## src/rtl/pipelined_cla_adder.sv

```systemverilog
// Pipelined carry-lookahead adder/subtractor: one GROUP-bit lookahead group resolved per stage.
// Define CLA_FLAGS_EN to add the registered ovf (signed overflow) and zero flags.
module pipelined_cla_adder #(
    parameter int WIDTH = 32,
    parameter int GROUP = 8
) (
    input  logic             clk,
    input  logic             rst_n,
    input  logic             in_valid,
    output logic             in_ready,
    input  logic [WIDTH-1:0] a,
    input  logic [WIDTH-1:0] b,
    input  logic             cin,
    input  logic             sub,
    output logic             out_valid,
    input  logic             out_ready,
    output logic [WIDTH-1:0] sum,
    output logic             cout
`ifdef CLA_FLAGS_EN
    ,
    output logic             ovf,
    output logic             zero
`endif
);

    localparam int NSTAGE = WIDTH / GROUP;

    typedef struct packed {
        logic [GROUP-1:0] s;
        logic             co;
        logic             cm;
    } grp_t;

    // cm is the carry into the group's top bit; only the last group's value matters (for ovf)
    function automatic grp_t cla_group(input logic [GROUP-1:0] x,
                                       input logic [GROUP-1:0] y,
                                       input logic             ci);
        grp_t             r;
        logic [GROUP-1:0] p;
        logic [GROUP-1:0] g;
        logic             c;
        r = '0;
        p = x ^ y;
        g = x & y;
        c = ci;
        for (int i = 0; i < GROUP; i++) begin
            r.s[i] = p[i] ^ c;
            if (i == GROUP - 1) r.cm = c;
            c = g[i] | (p[i] & c);
        end
        r.co = c;
        return r;
    endfunction

    logic stall;

    for (genvar k = 0; k < NSTAGE; k++) begin : stg
        logic             vld_p;
        logic [WIDTH-1:0] sum_p;
        logic [WIDTH-1:0] a_p;
        logic [WIDTH-1:0] bb_p;
        logic             c_p;

        logic             src_vld;
        logic [WIDTH-1:0] src_sum;
        logic [WIDTH-1:0] src_a;
        logic [WIDTH-1:0] src_bb;
        logic             src_c;

        logic [GROUP-1:0] grp_s;
        logic             grp_co;
        logic             grp_cm;
        logic [WIDTH-1:0] nxt_sum;
        logic             unused_cm;

        if (k == 0) begin : g_in
            assign src_vld = in_valid & in_ready;
            assign src_sum = '0;
            assign src_a   = a;
            assign src_bb  = sub ? ~b : b;
            assign src_c   = sub | cin;
        end else begin : g_mid
            assign src_vld = stg[k-1].vld_p;
            assign src_sum = stg[k-1].sum_p;
            assign src_a   = stg[k-1].a_p;
            assign src_bb  = stg[k-1].bb_p;
            assign src_c   = stg[k-1].c_p;
        end

        always_comb begin
            grp_t r;
            r       = cla_group(src_a[k*GROUP +: GROUP], src_bb[k*GROUP +: GROUP], src_c);
            grp_s   = r.s;
            grp_co  = r.co;
            grp_cm  = r.cm;
            nxt_sum = src_sum;
            nxt_sum[k*GROUP +: GROUP] = r.s;
        end

        assign unused_cm = grp_cm;

        // Stage k boundary: data only loads with a valid op so idle outputs stay stable
        always_ff @(posedge clk) begin
            if (!rst_n) begin
                vld_p <= 1'b0;
                sum_p <= '0;
                c_p   <= 1'b0;
            end else if (!stall) begin
                vld_p <= src_vld;
                if (src_vld) begin
                    sum_p <= nxt_sum;
                    c_p   <= grp_co;
                end
            end
        end

        always_ff @(posedge clk) begin
            if (!stall && src_vld) begin
                a_p  <= src_a;
                bb_p <= src_bb;
            end
        end
    end

    assign out_valid = stg[NSTAGE-1].vld_p;
    assign sum       = stg[NSTAGE-1].sum_p;
    assign cout      = stg[NSTAGE-1].c_p;
    assign stall     = out_valid & ~out_ready;
    assign in_ready  = ~stall;

    logic unused_ops;
    assign unused_ops = ^{stg[NSTAGE-1].a_p, stg[NSTAGE-1].bb_p};

`ifdef CLA_FLAGS_EN
    logic ovf_p;
    logic zero_p;

    // Flags register in step with the final stage
    always_ff @(posedge clk) begin
        if (!rst_n) begin
            ovf_p  <= 1'b0;
            zero_p <= 1'b0;
        end else if (!stall && stg[NSTAGE-1].src_vld) begin
            ovf_p  <= stg[NSTAGE-1].grp_co ^ stg[NSTAGE-1].grp_cm;
            zero_p <= (stg[NSTAGE-1].nxt_sum == '0);
        end
    end

    assign ovf  = ovf_p;
    assign zero = zero_p;
`endif

endmodule

```

## config.mk

```make
export PLATFORM = asap7
export DESIGN_NAME = pipelined_cla_adder
export DESIGN_NICKNAME = d
export VERILOG_FILES = /design/src/rtl/pipelined_cla_adder.sv
export SDC_FILE = /design/constraint.sdc
export NUM_CORES = 1
export LEC_CHECK = 0
export ABC_AREA = 0
export BUFFER_PORTS_ARGS = -buffer_cell BUFx2_ASAP7_75t_R
export CAP_MARGIN = 20
export CORE_MARGIN = 0.75
export CORE_UTILIZATION = 64
export CORNER = WC
export DETAILED_ROUTE_END_ITERATION = 6
export PLACE_DENSITY_LB_ADDON = 0.08
export SYNTH_ARGS = -nofsm -noshare
export SYNTH_HDL_FRONTEND = slang
export SYNTH_SLANG_ARGS = --single-unit
```

## constraint.sdc

```tcl
# times in ps, capacitances in fF
create_clock -name clk -period 2230 [get_ports clk]
set_input_delay 334.5 -clock clk [delete_from_list [all_inputs] [get_ports clk]]
set_output_delay 334.5 -clock clk [all_outputs]
set_load 3 [all_outputs]
```

==> results.rst, run 1 <==
.. list-table::
   :header-rows: 1

   * - Metric
     - Value
   * - Status
     - finished, final reports clean
   * - Setup_tns
     - 0 ps
   * - Mean Syn Cell Area
     - 0.135 um^2
   * - Endpoint class of the critical path
     - flop
   * - Cells along the critical path
     - BUFx2 > XOR2x2 > FAx1 > INVx1 > FAx1 > INVx1 > FAx1 > INVx1 > FAx1 > INVx1 > FAx1 > INVx1 > FAx1 > INVx1 > FAx1 > FAx1 > OA21x2 > OA21x2
   * - Diode insertion count for antenna repair
     - 0
   * - Worst-Margin Slew
     - 271 ps
   * - Final GP Congestion
     - 0.556
   * - Die Height
     - 15.7 um
   * - TritonCTS clock tree
     - built
   * - Setup crit start kind
     - input port
   * - Max_slew headroom
     - 0.152
   * - Wire length of the first global-routing pass
     - 3.05 mm
   * - Final hold violation count
     - 0
   * - Max Buffers Root-to-Sink
     - 2
   * - Avg Vias per Cell
     - 6.59
   * - Share of the yosys chip area belonging to registers
     - 0.413
   * - Final worst clock skew
     - 11.2 ps
   * - PD cells
     - about 1600 nW/um^2
   * - Fmax achieved
     - 1.01 GHz
   * - Asr flop ratio synth
     - 0
   * - Total of warnings raised by yosys
     - 1
   * - Total setup violations reported at the end of the flow
     - 0
   * - Setup Buffers After CTS
     - 0
   * - Signed area change from the synthesized netlist to the final layout
     - -1.39%
   * - Most instantiated library cell after synthesis
     - INVx1
   * - Min Clock Period, post-route
     - a little under 1000 ps
   * - Maximum level of the CTS H-tree
     - 4
   * - Leakage power
     - 1.47 uW
   * - Gate Count Post-Synth
     - 959
   * - Ports
     - 105
   * - Highest net fanout along the worst path
     - 33
   * - Dpl hpwl
     - roughly 1.3 mm
   * - Unrepaired setup endpoints after global routing
     - false
   * - Routed length per placed instance
     - 1.68 um
   * - Crit-path slowest cell
     - BUFx2
   * - Area contributors post-synth
     - DFFHQNx1 (41%), BUFx6f (8.6%), OA211x2 (7.4%)
   * - Via Count
     - 6964
   * - Core region area
     - between 150 and 200 um^2
   * - Number of buffers added to fix hold violations after cts
     - 0
   * - Count of cells resized by post-cts repair
     - 0
   * - CTS buffer count
     - 17
   * - DR WL M3
     - 786 um
   * - M4 wire length
     - ~130 um
   * - Die area
     - around 250 um^2
   * - Primary flip-flop cell chosen by synthesis mapping
     - DFFHQNx1
   * - Share of synthesized cell area in full adder, half adder and majority cells
     - 0.0503
   * - Endpoint required time on the critical path
     - 2324 ps
   * - Share of the synthesized area in the top cell type
     - 0.413
   * - Congestion Overflow GR
     - 0
   * - Fin crit share
     - 0.444
   * - Drt pass-1 iters
     - 4
   * - Critical path buffers and inverters
     - 7
   * - Max incr delay on CP
     - 113 ps
   * - Cell area after synthesis
     - 130 um^2
   * - Top cell by count, worst path
     - FAx1
   * - Net count after synthesis
     - roughly 1.1k
   * - Drt initial violations
     - 205
   * - Die Width
     - 15.7 um
   * - Starting Density
     - 0.652
   * - Max-capacitance violation count
     - 0
   * - Global-route total usage across every layer
     - 0.0928
   * - Quantity of I/O buffers inserted on ports
     - 104
   * - Detailed-route DRC error count
     - 0
   * - Fraction of layout instances using a drive strength above 1
     - 0.371
   * - Complex-gate fraction of the synthesized area
     - 0.197
   * - Worst Path Arrival
     - between 1000 and 1500 ps
   * - Largest family of logic cells by synthesized area
     - buffers and inverters
   * - Sum of routed wire segments on M2
     - 803 um
   * - Max-slew violation count
     - 0
   * - Simple-gate portion of the synthesized area
     - 0.0947
   * - Design Area, Final
     - 128 um^2
   * - Parity-gate share of the synthesized area counting xor and xnor cells
     - 0.0395
   * - Clock latency reported for the late side of the worst-skew pair
     - roughly 130 ps
   * - Rows
     - 52
   * - Commonest cells in the netlist
     - INVx1 (189), DFFHQNx1 (184), OA211x2 (82), OA21x2 (81), BUFx6f (77)
   * - Placed Area
     - between 100 and 150 um^2
   * - Flops & latches, synth
     - ~180
   * - Family of cells with the greatest summed delay on the critical path
     - adder cells
   * - Placed Cells
     - 1025
   * - Worst ir drop on vdd
     - 641 uV
   * - Total wire length after detailed routing
     - between 1.5 and 2 mm
   * - Class of the most critical hold timing path
     - flop to flop
   * - NumNets Final
     - 1042
   * - Crit Path Category
     - input port to flop
   * - Maximum number of pins on one net before global-route repair
     - ~130
   * - # clock sinks
     - around 180
   * - Yosys cell types
     - 23
   * - Finished Layout Cells
     - between 1k and 1.5k
   * - Post-synthesis cell type with the largest combined area
     - DFFHQNx1
   * - Post-route ant nets
     - 0
   * - Root buf cell
     - BUFx4
   * - Worst-path clk slew
     - 26 ps
   * - Via count of the first global-routing pass
     - 6846
==> final timing paths <==
path | depth (start not counted) | slack [ps] | endpoint | start
worst max register to register | 19 | 1495 | stg[2].sum_p[23] | stg[1].bb_p[16]
worst max-delay path | 18 | 1240 | stg[0].sum_p[7] | sub
worst min-delay path | 1 | 70 | stg[2].bb_p[31] | stg[1].bb_p[31]
worst min register to register | 1 | 70 | stg[2].bb_p[31] | stg[1].bb_p[31]
==> stage by stage <==
stage                     utilization  worst slack, ps  total power [uW]  hold slack [ps]
final                           0.642             1240               200             69.9
after global routing            0.642             1200               206             74.5
after CTS                       0.642             1236               201             72.6
after detailed placement        0.615             1111               141             78.0
after global placement          0.615             1131               141             77.6
after floorplan                     -             1196               141             75.4
==> cells by family after synthesis <==
| group | count (synthesis) |
|---|---|
| xor gates and xnor gates | 32 |
| DFF | 184 |
| and+or+nand+nor | 138 |
| buffers and inverters | 337 |
| AOI/OAI and AO/OA | 236 |
| adders and majority gates | 32 |
==> registers in the layout, indices dropped and copies added, names as in the netlist <==
signal / cells
stg.c_p: 3
sum: 32
stg.vld_p: 3
stg.a_p: 48
stg.bb_p: 48
cout: 1
stg.sum_p: 48
out_valid: 1
==> power breakdown <==
group	internal, uW	switching [uW]	total (uW)
registers	89.8	5.01	95.4
clock network	34.0	27.4	61.5
logic	21.4	21.0	43.3
total	145	53.4	200
==> area by class of cell <==
cell class	count	area, um^2
multi-input cells	438	49.6
inverters	190	8.33
fillers	1083	71.3
well taps	104	3.03
repair buffers	109	8.03
clock buffers	23	4.48
flip-flops and latches	184	53.7
clock inverters	8	0.919
==> layer usage <==
layer,up-vias,GRT usage,part of all wire
M1,2842,-,-
M2,3740,0.234,0.45
M3,321,0.169,0.44
M4,61,0.0261,0.073
M5,0,0.0275,0.031
M6,0,0,0
M7,-,0,0
==> worst register-to-register path: cells and delay by family (launching register included) <==
family / cells / stage delay [ps]
DFF: 1 / 82
AOI/OAI and AO/OA: 1 / 54
adders and majority gates: 8 / 310
buffers and inverters: 9 / 234
and+or+nand+nor: 1 / 45
==> placed cells by master (no fill, tap or decap), drive strengths merged <==
cell and instances:
CKINVDC 1, OR2 1, OA21 81, NOR2 21, XOR2 23, OR3 75
INV 197, AOI21 48, BUF 132, FA 32, XNOR2 9, NAND2 31
OA211 82, AND2 10, OAI21 1, AO21 24, DFFHQN 184
Note: power is estimated with default switching activity, not from simulation.
==> inputs of run 2 (changes only) <==
--- a/config.mk
+++ b/config.mk
@@ -5,11 +5,11 @@
 export SDC_FILE = /design/constraint.sdc
 export NUM_CORES = 1
 export LEC_CHECK = 0
-export ABC_AREA = 0
+export ABC_AREA = 1
 export BUFFER_PORTS_ARGS = -buffer_cell BUFx2_ASAP7_75t_R
 export CAP_MARGIN = 20
 export CORE_MARGIN = 0.75
-export CORE_UTILIZATION = 64
+export CORE_UTILIZATION = 59
 export CORNER = WC
 export DETAILED_ROUTE_END_ITERATION = 6
 export PLACE_DENSITY_LB_ADDON = 0.08
==> constraint.sdc (replaced) <==
# times in ps, capacitances in fF
create_clock -name clk -period 930 [get_ports clk]
set_input_delay 139.5 -clock clk [delete_from_list [all_inputs] [get_ports clk]]
set_output_delay 139.5 -clock clk [all_outputs]
set_load 3 [all_outputs]
==> run 2 against run 1 <==
Synthesized cell count increased by 3.3%. First-iteration DRC count decreased by 25%. Non-clock buffer count rose by 4. Combinational power grew to 2.6 times the previous value. Global-route usage down 1.3 points. Critical path depth unchanged. Routed wire length is 13% lower. Register-to-register slack lost 1300 ps. Hold slack got worse by 28 ps. Total power grew to 2.6 times the previous value. Die area rose by 4.9%. Clock skew decreased by 1.1 ps.
==> results.rst, run 2 <==
.. list-table::
   :header-rows: 1

   * - Metric
     - Value
   * - Status
     - finished, final reports clean
   * - Final worst clock skew
     - 10.1 ps (-1.14 ps)
   * - Gate Count Post-Synth
     - 991 (+3.3%)
   * - Final hold violation count
     - 0 (unchanged)
   * - Diode insertion count for antenna repair
     - 0 (unchanged)
   * - Worst-path clk slew
     - 25 ps (about the same)
   * - Routing usage on M2
     - 0.217 (-0.0167)
   * - Setup Buffers After CTS
     - 0 (unchanged)
   * - Flops & latches, synth
     - 184 (unchanged)
   * - Fraction of power consumed by combinational cells
     - 0.223 (+0.007)
   * - Worst Hold Slack
     - 42.0 ps (-27.9 ps)
   * - Maximum number of pins on one net before global-route repair
     - 81 (-36%)
   * - Most instantiated library cell after synthesis
     - INVx1
   * - Congestion Overflow GR
     - 0 (unchanged)
   * - Flop2flop setup slack
     - 239 ps (-1256 ps)
   * - Count of cells resized by post-cts repair
     - 0 (unchanged)
   * - Cell area after synthesis
     - 126 um^2 (-2.8%)
   * - Fmax achieved
     - 1.41 GHz
   * - Share of the synthesized area in the top cell type
     - 0.425 (+0.0120)
   * - Crit Path Category
     - input port to flop
   * - Drt initial violations
     - 154 (-25%)
   * - Dpl hpwl
     - 1.14 mm (-11%)
   * - Endpoint required time on the critical path
     - 1022 ps (-1302 ps)
   * - Hold Path Cell Cnt
     - 3 (+2)
   * - Unrepaired setup endpoints after global routing
     - false
   * - Avg Vias per Cell
     - 5.55 (-16%)
   * - Rows
     - 53 (+1.9%)
   * - Final GP Congestion
     - 0.526 (-5.5%)
   * - Root buf cell
     - BUFx4
   * - Core region area
     - 209 um^2 (+4.6%)
   * - Most frequent cells in the layout
     - INVx1 (232), DFFHQNx1 (184), OAI21x1 (160)
   * - Setup crit start kind
     - input port
   * - Die Width
     - 16.1 um (+2.4%)
   * - Setup_tns
     - 0 ps (unchanged)
   * - Pint
     - 370 uW (+150%)
   * - Ports
     - 105 (unchanged)
   * - Signed area change from the synthesized netlist to the final layout
     - 10.2%
   * - Total wire length after detailed routing
     - 1.54 mm (-13%)
   * - # clock sinks
     - 184 (unchanged)
   * - Die area
     - 260 um^2 (+4.9%)
   * - Primary flip-flop cell chosen by synthesis mapping
     - DFFHQNx1
   * - Worst-Margin Slew
     - 250 ps (-20.9 ps)
   * - Sequential cell fraction of total power
     - 0.438 (-0.039)
   * - Max-slew violation count
     - 0 (unchanged)
   * - Detailed-route DRC error count
     - 0 (unchanged)
   * - Fillers
     - 1170 (+8.0%)
   * - Commonest cells in the netlist
     - INVx1 (232), DFFHQNx1 (184), OAI21x1 (160), NOR2x1 (109), AND2x2 (84)
   * - Total setup violations reported at the end of the flow
     - 0 (unchanged)
   * - Share of the yosys chip area belonging to registers
     - 0.425 (+0.0120)
   * - Highest net fanout along the worst path
     - 12 (-64%)
   * - Area contributors post-synth
     - DFFHQNx1 (42%), OAI21x1 (15%), INVx1 (8.0%)
   * - Class of the most critical hold timing path
     - input port to flop
   * - Maximum level of the CTS H-tree
     - 4 (unchanged)
   * - Top flop regs
     - stg.a_p (48), stg.bb_p (48), stg.sum_p (48)
   * - Quantity of I/O buffers inserted on ports
     - 104 (unchanged)
   * - Yosys cell types
     - 17 (-26%)
   * - Global routing's busiest layer
     - M2
   * - Mean Syn Cell Area
     - 0.127 um^2 (-6.0%)
   * - Via Count
     - 6589 (-5.4%)
   * - Starting Density
     - 0.605 (-0.0464)
   * - Total of warnings raised by yosys
     - 1 (unchanged)
   * - M3 Resource Use GR
     - 0.126 (-0.0432)
   * - Net count after synthesis
     - 1093 (+3.0%)
   * - M4 track utilization from global routing
     - 0.0268 (+0.000665)
   * - Asr flop ratio synth
     - 0 (unchanged)
   * - CTS buffer count
     - 17 (unchanged)
   * - Via count of the first global-routing pass
     - 6458 (-5.7%)
   * - Net switching fraction of the power
     - 0.276 (+0.00879)
   * - Clock latency reported for the late side of the worst-skew pair
     - 125 ps (-2 ps)
   * - Max-capacitance violation count
     - 0 (unchanged)
   * - Power spent charging and discharging nets
     - 141 uW (+160%)
   * - Max Buffers Root-to-Sink
     - 2 (unchanged)
   * - Worst Path Arrival
     - 799 ps (-285 ps)
   * - Most common library cell in the layout ignoring fill and taps
     - INVx1
   * - Worst r2r path cells
     - 19 (unchanged)
   * - PD cells
     - 3680 nW/um^2 (+140%)
   * - Endpoint class of the critical path
     - flop
   * - NumNets Final
     - 1171 (+12%)
   * - Max_slew headroom
     - 0.217 (+0.0652)
   * - Global-route total usage across every layer
     - 0.0795 (-0.0133)
   * - Clock power frac
     - 0.339 (+0.032)
   * - Leakage power
     - 1.54 uW (+4.6%)
   * - Worst ir drop on vdd
     - 1740 uV (+170%)
   * - Min Clock Period, post-route
     - a little over 700 ps
   * - Drt pass-1 iters
     - 4 (unchanged)
   * - Routed length per placed instance
     - 1.30 um (-23%)
   * - Post-synthesis cell type with the largest combined area
     - DFFHQNx1
   * - Utilization after layout
     - 0.667 (+0.0245)
   * - TritonCTS clock tree
     - built
   * - Wire length of the first global-routing pass
     - 2.79 mm (-8.6%)
   * - Fin crit share
     - 0.761
   * - Die Height
     - 16.1 um (+2.4%)
   * - Post-route ant nets
     - 0 (unchanged)
   * - Number of buffers added to fix hold violations after cts
     - 0 (unchanged)
   * - Fraction of layout instances using a drive strength above 1
     - 0.243 (-0.128)
run 2: worst max-delay path: stages:
cell and delay, ps:
BUFx2 51, XOR2x2 61, FAx1 35, INVx1 26
FAx1 33, INVx1 28, FAx1 35, INVx1 27
FAx1 34, INVx1 27, FAx1 34, INVx1 27
FAx1 34, INVx1 27, FAx1 44, FAx1 86
OAI21x1 25, NOR2x1 21
run 2: cells by family (layout without fill, tap and decap cells):
| kind of cell | after synthesis | in the layout | share of synthesized area |
|---|---|---|---|
| AOI/OAI and AO/OA | 188 | 188 | 0.174 |
| and+or+nand+nor | 269 | 269 | 0.186 |
| buffers and inverters | 286 | 377 | 0.123 |
| adders and majority gates | 32 | 32 | 0.0517 |
| xor gates and xnor gates | 32 | 32 | 0.0407 |
| DFF | 184 | 184 | 0.425 |
run 2: worst paths after layout:
| path | from | to |
|---|---|---|
| setup / recovery | sub | stg[0].sum_p[7] |
| hold / removal | a[25] | stg[0].a_p[25] |
| setup reg to reg | stg[0].a_p[8] | stg[1].sum_p[15] |
| hold reg to reg | stg[1].a_p[24] | stg[2].a_p[24] |
run 2: power by group through the flow:
stage               registers, uW  clock network, uW  logic, uW
finish                        225                174        114
global route                  226                182        122
CTS                           225                176        115
detailed placement            231                  0        114
global placement              231                  0        113
floorplan                     229                  0        101
run 2: layout make-up:
type | instances | area (um^2) | area share
clock buffers | 28 | 6.02 | 0.0433
clock inverters | 4 | 0.569 | 0.00409
inverters | 232 | 10.1 | 0.0729
multi-input cells | 521 | 57.1 | 0.410
flip-flops and latches | 184 | 53.7 | 0.386
well taps | 106 | 3.09 | 0.0222
repair buffers | 113 | 8.56 | 0.0615
run 2: per-stage QoR:
step	setup slack, ps	total power [uW]	area, um^2	std cells
final	223	513	139	1188
after global routing	187	530	139	1188
after CTS	221	516	139	1188
after detailed placement	98.1	345	133	1156
after global placement	115	344	133	1156
after floorplan	106	331	126	991
run 2: per-layer routing:
layer  share of wire  wire [um]
M2              0.51        784
M3              0.40        618
M4             0.056         86
M5             0.034         52
M6                 0          0
M7                 0          0
==> inputs of run 3 (changes only) <==
--- a/config.mk
+++ b/config.mk
@@ -5,11 +5,11 @@
 export SDC_FILE = /design/constraint.sdc
 export NUM_CORES = 1
 export LEC_CHECK = 0
-export ABC_AREA = 1
+export ABC_AREA = 0
 export BUFFER_PORTS_ARGS = -buffer_cell BUFx2_ASAP7_75t_R
 export CAP_MARGIN = 20
 export CORE_MARGIN = 0.75
-export CORE_UTILIZATION = 59
+export CORE_UTILIZATION = 54
 export CORNER = WC
 export DETAILED_ROUTE_END_ITERATION = 6
 export PLACE_DENSITY_LB_ADDON = 0.08
==> constraint.sdc (replaced) <==
# times in ps, capacitances in fF
create_clock -name clk -period 570 [get_ports clk]
set_input_delay 85.5 -clock clk [delete_from_list [all_inputs] [get_ports clk]]
set_output_delay 85.5 -clock clk [all_outputs]
set_load 3 [all_outputs]
==> run 3 against run 2 <==
The run now ends with negative setup slack unresolved. Setup slack lost 380 ps. Clock power rose by 45%. Critical endpoint is now sum[31]. Sequential power rose by 65%. Register-to-register slack got worse by 400 ps. First-iteration DRC count is 9.1% lower. Critical path type is now flop to flop. Final cell count fell by 6.7%. Critical path depth increased by 1.
==> results.rst, run 3 (synthesis gave the netlist of run 1 again) <==
.. list-table::
   :header-rows: 1

   * - Metric
     - Value
   * - Worst Path Arrival
     - 846 ps (+47 ps)
   * - Die area
     - 289 um^2 (+11%)
   * - Worst ir drop on vdd
     - 2090 uV (+20%)
   * - Total wire length after detailed routing
     - 1.86 mm (+21%)
   * - Maximum number of pins on one net before global-route repair
     - 89 (+9.9%)
   * - Maximum level of the CTS H-tree
     - 4 (unchanged)
   * - Most frequent cells in the layout
     - INVx1 (185), DFFHQNx1 (181), BUFx2 (140)
   * - Total setup violations reported at the end of the flow
     - 15 (+15)
   * - Setup Buffers After CTS
     - 0 (unchanged)
   * - Unrepaired setup endpoints after global routing
     - true
   * - Final hold violation count
     - 0 (unchanged)
   * - Global-route total usage across every layer
     - 0.0826 (+0.00313)
   * - Highest net fanout along the worst path
     - 2 (-10)
   * - Ports
     - 105 (unchanged)
   * - Starting Density
     - 0.545 (-0.0604)
   * - Detailed-route DRC error count
     - 0 (unchanged)
   * - Rows
     - 57 (+7.5%)
   * - Post-place setup slack
     - -206 ps (-305 ps)
   * - Post-route ant nets
     - 0 (unchanged)
   * - Routed length per placed instance
     - 1.68 um (+29%)
   * - Failing checks
     - negative setup slack
   * - Setup crit start kind
     - flop
   * - Placed Cells
     - 1060 (-8.3%)
   * - Core region area
     - 239 um^2 (+14%)
   * - Crit Path Category
     - flop to flop
   * - Slack of the critical path
     - -162 ps (-385 ps)
   * - Max_slew headroom
     - 0.163 (-0.0545)
   * - Sum of routed wire segments on M2
     - 900 um (+15%)
   * - Die Height
     - 17.0 um (+5.5%)
   * - Signed area change from the synthesized netlist to the final layout
     - 1.92%
   * - Placed Area
     - 125 um^2 (-5.7%)
   * - Via count of the first global-routing pass
     - 6812 (+5.5%)
   * - Drt initial violations
     - 140 (-9.1%)
   * - Min Clock Period, post-route
     - roughly 730 ps
   * - Worst Hold Slack
     - 13.5 ps (-28.5 ps)
   * - Multi-input logic area
     - 49.6 um^2 (-13%)
   * - PD cells
     - 6020 nW/um^2 (+63%)
   * - Area taken by flip-flops and latches
     - 53.7 um^2 (about the same)
   * - Leakage power
     - 1.54 uW (about the same)
   * - NumNets Final
     - 1083 (-7.5%)
   * - Root buf cell
     - BUFx4
   * - Design Area, Final
     - 132 um^2 (-4.9%)
   * - Drt pass-1 iters
     - 4 (unchanged)
   * - Utilization after layout
     - 0.555 (-0.112)
   * - # clock sinks
     - 184 (unchanged)
   * - Fin crit share
     - 1.28
   * - Fillers
     - 1271 (+8.6%)
   * - Wire length of the first global-routing pass
     - 3.15 mm (+13%)
   * - Die Width
     - 17.0 um (+5.5%)
   * - Max Buffers Root-to-Sink
     - 2 (unchanged)
   * - DR WL M3
     - 796 um (+29%)
   * - Class of the most critical hold timing path
     - input port to flop
   * - Max-capacitance violation count
     - 0 (unchanged)
   * - Congestion Overflow GR
     - 0 (unchanged)
   * - Endpoint class of the critical path
     - flop
   * - Worst-Margin Slew
     - 268 ps (+17.4 ps)
   * - M4 wire length
     - 109 um (+27%)
   * - Final GP Congestion
     - 0.579 (+10%)
   * - Avg Vias per Cell
     - 6.43 (+16%)
   * - Worst-path clk slew
     - 27 ps (+2 ps)
   * - Fraction of layout instances using a drive strength above 1
     - 0.401 (+0.158)
   * - Top flop regs
     - stg.a_p (48), stg.bb_p (48), stg.sum_p (48)
   * - Finished Layout Cells
     - 1108 (-6.7%)
   * - Final worst clock skew
     - 9.95 ps (-0.140 ps)
   * - Endpoint required time on the critical path
     - 685 ps (-337 ps)
   * - Most common library cell in the layout ignoring fill and taps
     - INVx1
   * - Diode insertion count for antenna repair
     - 0 (unchanged)
   * - TritonCTS clock tree
     - built
   * - Clock latency reported for the late side of the worst-skew pair
     - 127 ps (+2 ps)
   * - Fmax achieved
     - 1.37 GHz
   * - Dpl hpwl
     - 1.37 mm (+20%)
   * - Max-slew violation count
     - 0 (unchanged)
   * - Quantity of I/O buffers inserted on ports
     - 104 (unchanged)
   * - Via Count
     - 7119 (+8.0%)
   * - CTS buffer count
     - 17 (unchanged)
   * - Status
     - complete, but fails checks
## run 3: through the flow
step | TNS (ps) | total power [uW]
after floorplan | -1697 | 546
after global placement | -1670 | 553
after detailed placement | -1836 | 555
after CTS | -1330 | 803
after global routing | -1828 | 824
final | -1257 | 798
## run 3: metal layers
metal  up-vias  share of wire  track usage
M1        2927              -            -
M2        3869           0.48        0.218
M3         258           0.43        0.142
M4          65          0.059       0.0251
M5           0          0.029       0.0245
M6           0              0            0
M7           -              0            0
## run 3: what timing repair did
item                                   in CTS  in global routing
hold buffers                               16                  0
resized for setup                          12                  0
endpoints found under the hold margin      16                  0
pin swaps                                  11                  2
setup endpoints to repair                  17                 16
## run 3: power by group
| part | internal [uW] | total (uW) | switching (uW) |
|---|---|---|---|
| clock network | 139 | 252 | 113 |
| registers | 351 | 371 | 19.1 |
| logic | 89.5 | 175 | 84.3 |
## run 3: final timing paths
path / start / to / slack (ps) / cells past startpoint
max: stg[2].bb_p[24] / sum[31] / -162 / 19
min: a[8] / stg[0].a_p[8] / 13 / 3
max reg2reg: stg[2].bb_p[24] / sum[31] / -162 / 19
min reg2reg: stg[1].a_p[29] / stg[2].a_p[29] / 69 / 1
## run 3: layout make-up
type,instances,area share
clock inverters,9,0.0100
inverters,190,0.0633
flip-flops and latches,184,0.406
well taps,114,0.0251
repair buffers,150,0.0864
multi-input cells,438,0.375
clock buffers,23,0.0348
## run 3: worst max-delay path, stage by stage, from the launching register on
cell      delay [ps]
DFFHQNx1          86
INVx2             20
FAx1              36
INVx1             27
FAx1              34
INVx1             27
FAx1              33
INVx1             26
FAx1              33
INVx1             27
FAx1              33
INVx1             27
FAx1              33
INVx1             27
FAx1              43
INVx1             31
FAx1              61
INVx1             20
OR3x1             44
OA211x2           54
